[src/rtl/dff_bank_arbiter.sv]
// ---------------------------------------------------------------------------
// dff_bank_arbiter
//
// Round-robin arbiter sharing one WIDTH-bit storage register among NREQ
// requesters. A request seen in IDLE is granted for exactly one cycle
// (GRANT); if the granted requester still holds its request at the closing
// edge, its data slice is committed into the shared register.
//
// Parameters:
//   NREQ   number of requesters (2..8)
//   WIDTH  width of the shared register and of each data slice
//   IDXW   owner index width, ceil(log2(NREQ))
//
// Ports:
//   clk       clock, rising edge
//   rst_n     asynchronous active-low reset
//   req       request per requester, bit i = requester i
//   wr_data   requester i data on [i*WIDTH +: WIDTH]
//   clr       synchronous clear of q_valid (loses to a commit)
//   gnt       registered one-hot grant
//   q         shared register contents
//   q_owner   index of the requester that last wrote q
//   q_valid   q written since reset or last clr
//   busy      high while in GRANT
//   wr_count  committed write count, wraps at 16 bits
// ---------------------------------------------------------------------------
module dff_bank_arbiter #(
   parameter int unsigned NREQ  = 4,
   parameter int unsigned WIDTH = 8,
   parameter int unsigned IDXW  = 2
) (
   input  logic                  clk,
   input  logic                  rst_n,
   input  logic [NREQ-1:0]       req,
   input  logic [NREQ*WIDTH-1:0] wr_data,
   input  logic                  clr,
   output logic [NREQ-1:0]       gnt,
   output logic [WIDTH-1:0]      q,
   output logic [IDXW-1:0]       q_owner,
   output logic                  q_valid,
   output logic                  busy,
   output logic [15:0]           wr_count
);

   typedef enum logic {
      IDLE  = 1'b0,
      GRANT = 1'b1
   } state_t;

   localparam logic [NREQ-1:0] GNT_ONE  = NREQ'(1);
   localparam logic [IDXW-1:0] LAST_IDX = IDXW'(NREQ - 1);

   state_t            state;
   logic [IDXW-1:0]   ptr;
   logic [IDXW-1:0]   g_idx;

   logic              sel_found;
   logic [IDXW-1:0]   sel_idx;
   logic [IDXW-1:0]   cand_idx;
   int unsigned       cand;
   logic [WIDTH-1:0]  g_data;
   logic              g_req;

   // Search from ptr upward, wrapping at NREQ; first set request wins.
   always_comb begin
      sel_found = 1'b0;
      sel_idx   = '0;
      cand      = 0;
      cand_idx  = '0;
      for (int unsigned k = 0; k < NREQ; k++) begin
         cand = 32'(ptr) + k;
         if (cand >= NREQ) begin
            cand = cand - NREQ;
         end
         cand_idx = IDXW'(cand);
         if (!sel_found && req[cand_idx]) begin
            sel_found = 1'b1;
            sel_idx   = cand_idx;
         end
      end
   end

   // Data and request of the requester currently holding the grant.
   always_comb begin
      g_data = wr_data[g_idx*WIDTH +: WIDTH];
      g_req  = req[g_idx];
   end

   always_ff @(posedge clk or negedge rst_n) begin
      if (!rst_n) begin
         state    <= IDLE;
         ptr      <= '0;
         g_idx    <= '0;
         gnt      <= '0;
         q        <= '0;
         q_owner  <= '0;
         q_valid  <= 1'b0;
         busy     <= 1'b0;
         wr_count <= '0;
      end else begin
         case (state)
            IDLE: begin
               if (clr) begin
                  q_valid <= 1'b0;
               end
               if (sel_found) begin
                  g_idx <= sel_idx;
                  gnt   <= GNT_ONE << sel_idx;
                  busy  <= 1'b1;
                  state <= GRANT;
               end else begin
                  gnt  <= '0;
                  busy <= 1'b0;
               end
            end
            GRANT: begin
               if (g_req) begin
                  // Commit: takes priority over a coincident clr.
                  q        <= g_data;
                  q_owner  <= g_idx;
                  q_valid  <= 1'b1;
                  wr_count <= wr_count + 16'd1;
                  ptr      <= (g_idx == LAST_IDX) ? '0 : g_idx + IDXW'(1);
               end else if (clr) begin
                  q_valid <= 1'b0;
               end
               gnt   <= '0;
               busy  <= 1'b0;
               state <= IDLE;
            end
            default: begin
               gnt   <= '0;
               busy  <= 1'b0;
               state <= IDLE;
            end
         endcase
      end
   end

endmodule

[config.mk]
export PLATFORM = asap7
export DESIGN_NAME = dff_bank_arbiter
export DESIGN_NICKNAME = d
export VERILOG_FILES = /design/src/rtl/dff_bank_arbiter.sv
export SDC_FILE = /design/constraint.sdc
export NUM_CORES = 1
export LEC_CHECK = 0
export ABC_CLOCK_PERIOD_IN_PS = 290
export BUFFER_PORTS_ARGS = -buffer_cell BUFx2_ASAP7_75t_R
export CORE_MARGIN = 0.5
export CORE_UTILIZATION = 32
export CORNER = BC
export CTS_CLUSTER_DIAMETER = 10
export CTS_CLUSTER_SIZE = 12
export DETAILED_ROUTE_END_ITERATION = 6
export PLACE_DENSITY = 0.52
export SETUP_SLACK_MARGIN = 5.0
export SLEW_MARGIN = 40
export SYNTH_ARGS = -nofsm -noshare
export SYNTH_HDL_FRONTEND = slang
export SYNTH_SLANG_ARGS = --single-unit
[constraint.sdc]
# times in ps, capacitances in fF
create_clock -name clk -period 290 [get_ports clk]
set_clock_uncertainty 20 [all_clocks]
set_input_delay 0 -clock clk [delete_from_list [all_inputs] [get_ports clk]]
set_output_delay 0 -clock clk [all_outputs]
set_load 2 [all_outputs]
# Yosys cells after proc, flatten, opt, wreduce, memory -nomap -nowiden
# Index checks and enable logic that the tools add are counted.
# word_totals
ff_bits	36
in_bits	39
output_inout_bits	32
elab_cells	68
# op_classes
addsub	9
order_cmp	9
n_eq_ne	1
shift	2
mux	30
n_bitwise	1
reduce_logical	8
# ops
op	count
variable part select 32 x 6 -> 8 bit	1
two-way mux 2 bit	9
adder 16 x 1 -> 16 bit, second input constant	1
less-than comparator 2 x 3 -> 1 bit, second input constant	5
two-way mux 1 bit	12
binary-select mux 1 bit (select 2 bit)	5
>= comparator 3 bit, second input constant	3
case mux 4 bit (2 select lines)	1
subtractor 2 x 1 -> 2 bit, second input constant	4
adder 2 x 2 -> 3 bit, second input constant	2
two-way mux 4 bit	1
case mux 1 bit (2 select lines)	2
AND reduction 2 bit	2
<< shifter 1 x 2 -> 4 bit, first input constant	1
adder 2 x 1 -> 3 bit, second input constant	1
>= comparator 2 x 3 -> 1 bit, second input constant	1
logical AND 1 bit	3
zero test 1 bit	3
adder 2 x 1 -> 2 bit, second input constant	1
== test 2 bit, second input constant	1
inverter 1 bit	1

# Longest topological paths before layout
# Gate-level depths: netlist of run 1.
# logic_depth
depth_word	17
ltp_mapped	6
depth_no_buf	5

# Least setup slack after synthesis of run 1
# OpenSTA, ideal clock, no wires.
# synth_timing
path_kind	flip-flop to flip-flop
from	register g_idx[0]
to	register wr_count[15]
setup_time_ps	15.3
t_arrival_ps	167.2
t_required_ps	254.7
slack_ps	87.5
path_stages_with_launch	7
path_buffers	1
synth_period_minus_slack_ps	202.5
cell_sequence	DFFASRHQNx1 INVx2 AO21x2 AOI22x1 BUFx6f OR5x1 XNOR2x1
# synth_via
elab_chain_cells	3
# synth_rtl
element	line	text
start, declared	55	logic [IDXW-1:0] g_idx;
start signal, assigned	107	g_idx <= sel_idx;
binary-select mux 1 bit (select 2 bit)	86	g_req = req[g_idx];
two-way mux 1 bit (not written as such)	86	
AND reduction 2 bit (no source line)	-	
end signal, assigned	122	wr_count <= wr_count + 16'd1;
end, declared	42	output logic [15:0] wr_count
# Every way passes these cells. The select of a mux whose other input is x is not followed.
# A chain may end at the register's enable or synchronous reset.

# Worst setup path in the final report of run 1
# layout_timing
from	register g_idx[0]
to	register q[3]
# layout_via
elab_chain_cells	3
elab_cells_between_ends	4
classes_between	shift (1); mux (2); reduce/logical (1)
# layout_rtl
element	line	text
parallel branches: the longest is 3 deep, another holds variable part select 32 x 6 -> 8 bit	-	
end signal, assigned	119	q <= g_data;
end, declared	38	output logic [WIDTH-1:0] q,
# Parallel ways; which one is timed is not known. The select of a mux whose other input is x is not followed.

==> parameters.txt, run 1 <==
Parameter                              Value

Timing
  Final slew viol count ... 0
  Hold violation total from the final report ... 0
  Final cycle utilization of the critical path ... 91.7%
  Fin crit period ... 266 ps
  Final number of setup-violating endpoints ... 0
  Slew of the pin with the lowest slew margin ... 118 ps
  Worst slew margin relative to its limit ... 63.3%
  RSZ-0062 raised after global routing ... no
  Final-layout setup total negative slack ... 0 ps
  F_max ... 3760 MHz

Worst hold path
  Hold-critical path depth ... 7
  Hold/Removal Path Class ... input pin to flop

Route
  DRT iter0 DRCs ... 49
  Total wire length ... 633 µm
  M2 wire length ... 240 µm
  Average via count per standard cell ... 5.30
  DRT antenna net count ... 0
  Post-route DRC ... 0
  Average wire per cell in the routed design ... 1.35 µm
  Vias ... 2,481
  Drt first pass iters ... 2
  M3 Wirelength ... 322 µm
  Routed length on M4 ... 49 µm

Critical path
  Crit path capture type ... flop
  Worst path required time ... 298 ps
  Critical path fanouts, max ... 19
  Critical path startpoint category ... flop
  R2R depth ... 7
  Crit path arrival time ... 274 ps
  Start-to-end type of the worst setup path ... flop to flop

Flow run
  Max-cap violations ... 0

Die
  Die W ... 10.6 µm
  Placeable core region ... 89.8 µm²
  Starting density of the core ... 32.6%
  Site row count ... 35
  Total die area ... 112 µm²
  Ports ... 71
  Die extent in y ... 10.6 µm

Clock tree
  Clock tree from TritonCTS ... built
  Clock-pin transition on the worst setup and hold timing paths ... 26 ps
  Number of sinks handled by clock tree synthesis ... 36
  Clock Tree Buf Depth ... 2
  Root buffer selected by CTS ... BUFx2_ASAP7_75t_R
  Num CTS Buffers ... 5
  Latest clock arrival within the worst-skew pair ... 40 ps
  Number of levels the H-tree was split into ... 2
  Post-CTS setup buffers ... 0

Placement
  Buffers added on ports ... 70
  Hpwl dp ... 455 µm
  Placement Cell Area ... 37.6 µm²
  Placer Congestion ... 0.519

Power and ir drop
  Leakage power summed over all cells ... 22.1 nW
  Power per Cell Area ... 22,400 mW/mm²
  Worst vdd rail ir drop ... 4.58 mV
  Overall power consumption ... 0.994 mW

Outcome
  Outcome ... complete, no violations

Synthesis
  Largest area contributor in the synthesized netlist ... DFFASRHQNx1_ASAP7_75t_R
  Number of warning messages in the yosys log ... 1
  Number of instances in the synthesized netlist ... 210
  Area share of the largest cell type after synthesis ... 46.6%
  Library cells used by synthesis ... 27
  Avg Cell Area, Syn ... 0.139 µm²
  Area of the mapped netlist ... 29.3 µm²
  Main area contributors after synthesis ... DFFASRHQNx1_ASAP7_75t_R 47%, AND2x2_ASAP7_75t_R 8.4%, AO21x1_ASAP7_75t_R 7.8%
  Share of synthesized area occupied by flip-flops and latches ... 46.6%
  Number of flip-flops and latches in the synthesized netlist ... 36

Layout
  Area of all placed cells without fillers ... 44.3 µm²
  N_diodes ... 0
  Layout cell share with drive strength beyond 1 ... 52.5%
  Register area ... 13.6 µm²
  Multi-input combinational cell area ... 13.1 µm²
  Fin nets ... 436
  Fill count ... 512
  P&R area growth vs syn ... 51.4%

GRT
  Total track usage ... 7.32%
  Wire length of the first global-routing pass ... 1050 µm
  Number of global-route vias before repair ... 2,406
  Grt ovf ... 0
  Maximum number of pins on one net before global-route repair ... 37
-- cell usage after synthesis, drive strengths merged --
cell / n
AND2: 28
OAI21: 2
OA211: 2
AO32: 2
DFFASRHQN: 36
AOI21: 2
TIEHI: 1
AOI22: 1
AND3: 10
AO21: 28
AO221: 7
OR2: 4
INV: 41
OR3: 6
AO22: 1
BUF: 8
OR4: 6
XOR2: 1
NOR2: 3
OR5: 6
AND4: 1
XNOR2: 14
-- final timing paths --
check | from | slack, ps | endpoint
worst max-delay path | g_idx[0]$_DFFE_PN0P_ | 24 | q[3]$_DFFE_PN0P_
worst min-delay path | clr | 2 | q_valid$_DFF_PN0_
worst max register to register | g_idx[0]$_DFFE_PN0P_ | 24 | q[3]$_DFFE_PN0P_
worst min register to register | q_owner[0]$_DFFE_PN0P_ | 21 | q_owner[0]$_DFFE_PN0P_
max in group asynchronous | rst_n | 221 | q[2]$_DFFE_PN0P_
min in group asynchronous | rst_n | 4 | wr_count[14]$_DFFE_PN0P_
-- registers in the layout, indices dropped and copies added, names as in the netlist --
signal,count
q_valid,1
state,1
g_idx,2
q_owner,2
q,8
wr_count,16
ptr,2
gnt,4
-- report_power, final --
part           switching, mW  internal (mW)
Clock                 0.0680         0.0728
Combinational          0.245          0.316
Sequential            0.0490          0.244
-- cell families (layout without fill, tap and decap cells) --
logic type	count (synthesis)	in the layout	share of synthesized area [%]
AOI/OAI and AO/OA	45	45	16.1
xor gates and xnor gates	15	15	8.47
buffers and inverters	49	202	8.57
DFF	36	36	46.6
other	1	36	0.149
and+or+nand+nor	64	64	20.1
-- per-stage QoR --
step | utilization, % | instances | hold slack, ps | worst slack (ps)
floorplan | - | 245 | -36.9 | 87.5
finish | 49.3 | 468 | 1.63 | 24.0
global placement | 41.9 | 381 | -11.6 | 54.2
CTS | 49.3 | 468 | 0.413 | 24.3
detailed placement | 41.9 | 381 | -11.5 | 52.4
global route | 49.3 | 468 | 0.354 | 15.2
-- per-layer routing --
layer  vias to the layer above  GRT usage, %  part of all wire, %
M4                          30          3.04                  7.7
M5                           0          2.16                  3.2
M2                        1310          14.6                   38
M1                        1026             -                    -
M3                         115          15.8                   51
M6                           0             0                    0
M7                           -             0                    0
-- final cells by class --
| cell class | count | share of cell area (%) |
|---|---|---|
| Sequential cell | 36 | 30.8 |
| Multi-Input combinational cell | 124 | 29.5 |
| Timing Repair Buffer | 153 | 25.3 |
| Tap cell | 70 | 4.61 |
| Inverter | 41 | 4.11 |
| Tie cell | 36 | 3.55 |
| Clock buffer | 7 | 1.88 |
| Clock inverter | 1 | 0.230 |
-- layout by cell type, fill, tap and decap left out --
cell type,count
BUFx3_ASAP7_75t_R,4
AOI21x1_ASAP7_75t_R,2
OR2x2_ASAP7_75t_R,4
XNOR2x2_ASAP7_75t_R,9
OA211x2_ASAP7_75t_R,2
AO22x1_ASAP7_75t_R,1
TIEHIx1_ASAP7_75t_R,36
AO32x1_ASAP7_75t_R,2
OR5x1_ASAP7_75t_R,6
AO221x1_ASAP7_75t_R,7
AND4x1_ASAP7_75t_R,1
INVx5_ASAP7_75t_R,1
INVx1_ASAP7_75t_R,39
XNOR2x1_ASAP7_75t_R,5
OR4x1_ASAP7_75t_R,6
AND3x1_ASAP7_75t_R,10
BUFx12_ASAP7_75t_R,2
AO21x1_ASAP7_75t_R,26
AO21x2_ASAP7_75t_R,2
NOR2x1_ASAP7_75t_R,3
BUFx2_ASAP7_75t_R,154
AND2x2_ASAP7_75t_R,28
OR3x1_ASAP7_75t_R,6
INVx2_ASAP7_75t_R,2
OAI21x1_ASAP7_75t_R,2
AOI22x1_ASAP7_75t_R,1
XOR2x2_ASAP7_75t_R,1
DFFASRHQNx1_ASAP7_75t_R,36
-- critical path: stages, from the launching register on --
cell	delay, ps
DFFASRHQNx1_ASAP7_75t_R	60
AND2x2_ASAP7_75t_R	22
AO21x2_ASAP7_75t_R	20
AOI22x1_ASAP7_75t_R	46
BUFx3_ASAP7_75t_R	32
AO221x1_ASAP7_75t_R	23
BUFx2_ASAP7_75t_R	13
BUFx2_ASAP7_75t_R	12
-- what timing repair did --
item                      CTS  global route
hold endpoints to repair   53             0
hold buffers               79             0
resized for setup           0             0
Note: power is estimated with default switching activity, not from simulation.
==> run 2: changes to the inputs <==
--- a/config.mk
+++ b/config.mk
@@ -13,7 +13,8 @@
 export CTS_CLUSTER_DIAMETER = 10
 export CTS_CLUSTER_SIZE = 12
 export DETAILED_ROUTE_END_ITERATION = 6
-export PLACE_DENSITY = 0.52
+export PLACE_DENSITY = 0.59
+export RECOVER_POWER = 100
 export SETUP_SLACK_MARGIN = 5.0
 export SLEW_MARGIN = 40
 export SYNTH_ARGS = -nofsm -noshare
==> run 2 against run 1 <==
Largest power group unchanged. Total power decreased by 3.8%. Non-clock buffer count decreased by 3. Combinational power decreased by 1%. Worst hold slack got worse by 1.4 ps.
==> parameters.txt, run 2 (synthesis results as in run 1) <==
Parameter                              Value

Route
  Post-route DRC ... 0
  Total wire length ... 641 µm
  Average via count per standard cell ... 5.37
  DRT antenna net count ... 0
  Average wire per cell in the routed design ... 1.38 µm
  M2 wire length ... 241 µm
  Vias ... 2,499
  DRT iter0 DRCs ... 70
  Routed length on M4 ... 53 µm
  Drt first pass iters ... 3
  M3 Wirelength ... 326 µm

Power and ir drop
  Power Internal ... 0.598 mW
  Switching part of the total ... 37.5%
  Power per Cell Area ... 21,800 mW/mm²
  Sw power ... 0.358 mW
  Worst vdd rail ir drop ... 4.09 mV
  Leakage power summed over all cells ... 21.7 nW
  Fraction of power consumed by the clock network ... 11.6%
  Part of the power in combinational logic ... 57.9%
  Sequential share of power ... 30.4%

Die
  Total die area ... 112 µm²
  Die extent in y ... 10.6 µm
  Placeable core region ... 89.8 µm²
  Ports ... 71
  Die W ... 10.6 µm
  Site row count ... 35
  Starting density of the core ... 32.6%

Timing
  Final cycle utilization of the critical path ... 93.8%
  Final number of setup-violating endpoints ... 0
  Hold violation total from the final report ... 0
  Hold slack ... 0.257 ps
  Worst setup margin ... 17.9 ps
  F_max ... 3670 MHz
  Final-layout setup total negative slack ... 0 ps
  Final slew viol count ... 0
  Slew of the pin with the lowest slew margin ... 115 ps
  RSZ-0062 raised after global routing ... no
  Fin crit period ... 272 ps
  Worst slew margin relative to its limit ... 63.9%

Placement
  Hpwl dp ... 451 µm
  Placer Congestion ... 0.522
  Setup WS pre-CTS ... 54.4 ps
  Buffers added on ports ... 70

GRT
  Grt ovf ... 0
  Number of global-route vias before repair ... 2,489
  Wire length of the first global-routing pass ... 1080 µm
  Total track usage ... 7.40%
  Maximum number of pins on one net before global-route repair ... 37

Worst hold path
  Hold-critical path depth ... 6
  Hold/Removal Path Class ... input pin to flop

Layout
  Flip-flop count of the largest register, all copies and words added ... 16
  Most frequent cells in the layout ... 153 x BUFx2_ASAP7_75t_R, 40 x INVx1_ASAP7_75t_R, 36 x DFFASRHQNx1_ASAP7_75t_R, 36 x TIEHIx1_ASAP7_75t_R, 28 x AND2x2_ASAP7_75t_R
  P&R area growth vs syn ... 49.7%
  Largest registers in the final layout ... wr_count (16), q (8), gnt (4)
  Fin nets ... 433
  Largest Register ... wr_count
  Layout cell share with drive strength beyond 1 ... 51.6%
  Most common library cell in the layout ignoring fill and taps ... BUFx2_ASAP7_75t_R
  N_diodes ... 0

Clock tree
  Number of levels the H-tree was split into ... 2
  Num CTS Buffers ... 5
  Latest clock arrival within the worst-skew pair ... 39 ps
  Post-CTS setup buffers ... 0
  Clock tree from TritonCTS ... built
  Root buffer selected by CTS ... BUFx2_ASAP7_75t_R
  Clock Tree Buf Depth ... 2
  Clock-pin transition on the worst setup and hold timing paths ... 26 ps
  Number of sinks handled by clock tree synthesis ... 36

Critical path
  Crit path capture type ... flop
  Crit path arrival time ... 279 ps
  Minimum setup slack among reg-to-reg paths ... 18 ps
  Reg2reg end ... q[2]$_DFFE_PN0P_
  Crit path to ... q[2]$_DFFE_PN0P_
  Critical path startpoint category ... flop
  Critical path fanouts, max ... 18
  CP Launch Point ... g_idx[0]$_DFFE_PN0P_
  Worst path required time ... 297 ps
  R2R depth ... 7
  Start-to-end type of the worst setup path ... flop to flop
  Source of the worst register-to-register timing path ... g_idx[0]$_DFFE_PN0P_

Outcome
  Outcome ... complete, no violations

Flow run
  Max-cap violations ... 0
-- run 2: cell types whose count changed in the layout (fill, tap and decap cells not counted), sizes merged --
cell and delta:
BUF -3
-- run 2: power by group through the flow --
stage | Clock (mW) | Combinational [mW] | Sequential [mW]
3_3_place_gp | 0 | 0.454 | 0.295
2_1_floorplan | 0 | 0.364 | 0.288
5_1_grt | 0.118 | 0.581 | 0.295
6_report | 0.111 | 0.554 | 0.291
4_1_cts | 0.113 | 0.558 | 0.291
3_5_place_dp | 0 | 0.457 | 0.296
-- run 2: worst min path at each step --
stage | start | end | slack [ps]
finish | wr_data[20] | q[4]$_DFFE_PN0P_ | 0.3
floorplan | rst_n | g_idx[0]$_DFFE_PN0P_ | -37
detailed placement | clr | q_valid$_DFF_PN0_ | -13
global route | wr_data[20] | q[4]$_DFFE_PN0P_ | 0.6
global placement | clr | q_valid$_DFF_PN0_ | -13
CTS | wr_data[31] | q[7]$_DFFE_PN0P_ | 0.2
-- run 2: worst max-delay path, cell delays in order (launching register included) --
cell	delay, ps
DFFASRHQNx1_ASAP7_75t_R	60
AND2x2_ASAP7_75t_R	22
AO21x1_ASAP7_75t_R	20
AOI22x1_ASAP7_75t_R	47
BUFx2_ASAP7_75t_R	38
AO221x1_ASAP7_75t_R	25
BUFx2_ASAP7_75t_R	13
BUFx2_ASAP7_75t_R	12
-- run 2: repair_timing --
item | in CTS | in global routing
hold buffers | 75 | 1
hold endpoints to repair | 53 | 1
gates resized for setup | 0 | 0
setup endpoints to repair | 0 | 0
-- run 2: per-stage QoR --
stage	cell area [µm²]	total power, mW	utilization, %	std cells
after floorplan	30.8	0.652	-	245
after global placement	37.6	0.749	41.9	381
after detailed placement	37.6	0.754	41.9	381
after CTS	43.8	0.962	48.7	464
after global routing	43.8	0.994	48.8	465
final	43.8	0.956	48.8	465
-- run 2: routing by layer --
| layer | GRT usage [%] | up-vias | share of wire [%] |
|---|---|---|---|
| M1 | - | 1016 | - |
| M3 | 15.7 | 121 | 51 |
| M4 | 3.00 | 27 | 8.3 |
| M2 | 15.2 | 1335 | 38 |
| M6 | 0 | 0 | 0 |
| M5 | 2.08 | 0 | 3.0 |
| M7 | 0 | - | 0 |
-- run 2: layout make-up --
cell class	instances	area, µm²
fillers	506	46.0
repair buffers	150	11.0
multi-input cells	124	13.0
tie cells	36	1.57
clock buffers	7	0.612
inverters	41	1.81
flip-flops and latches	36	13.6
well taps	70	2.04
clock inverters	1	0.0875
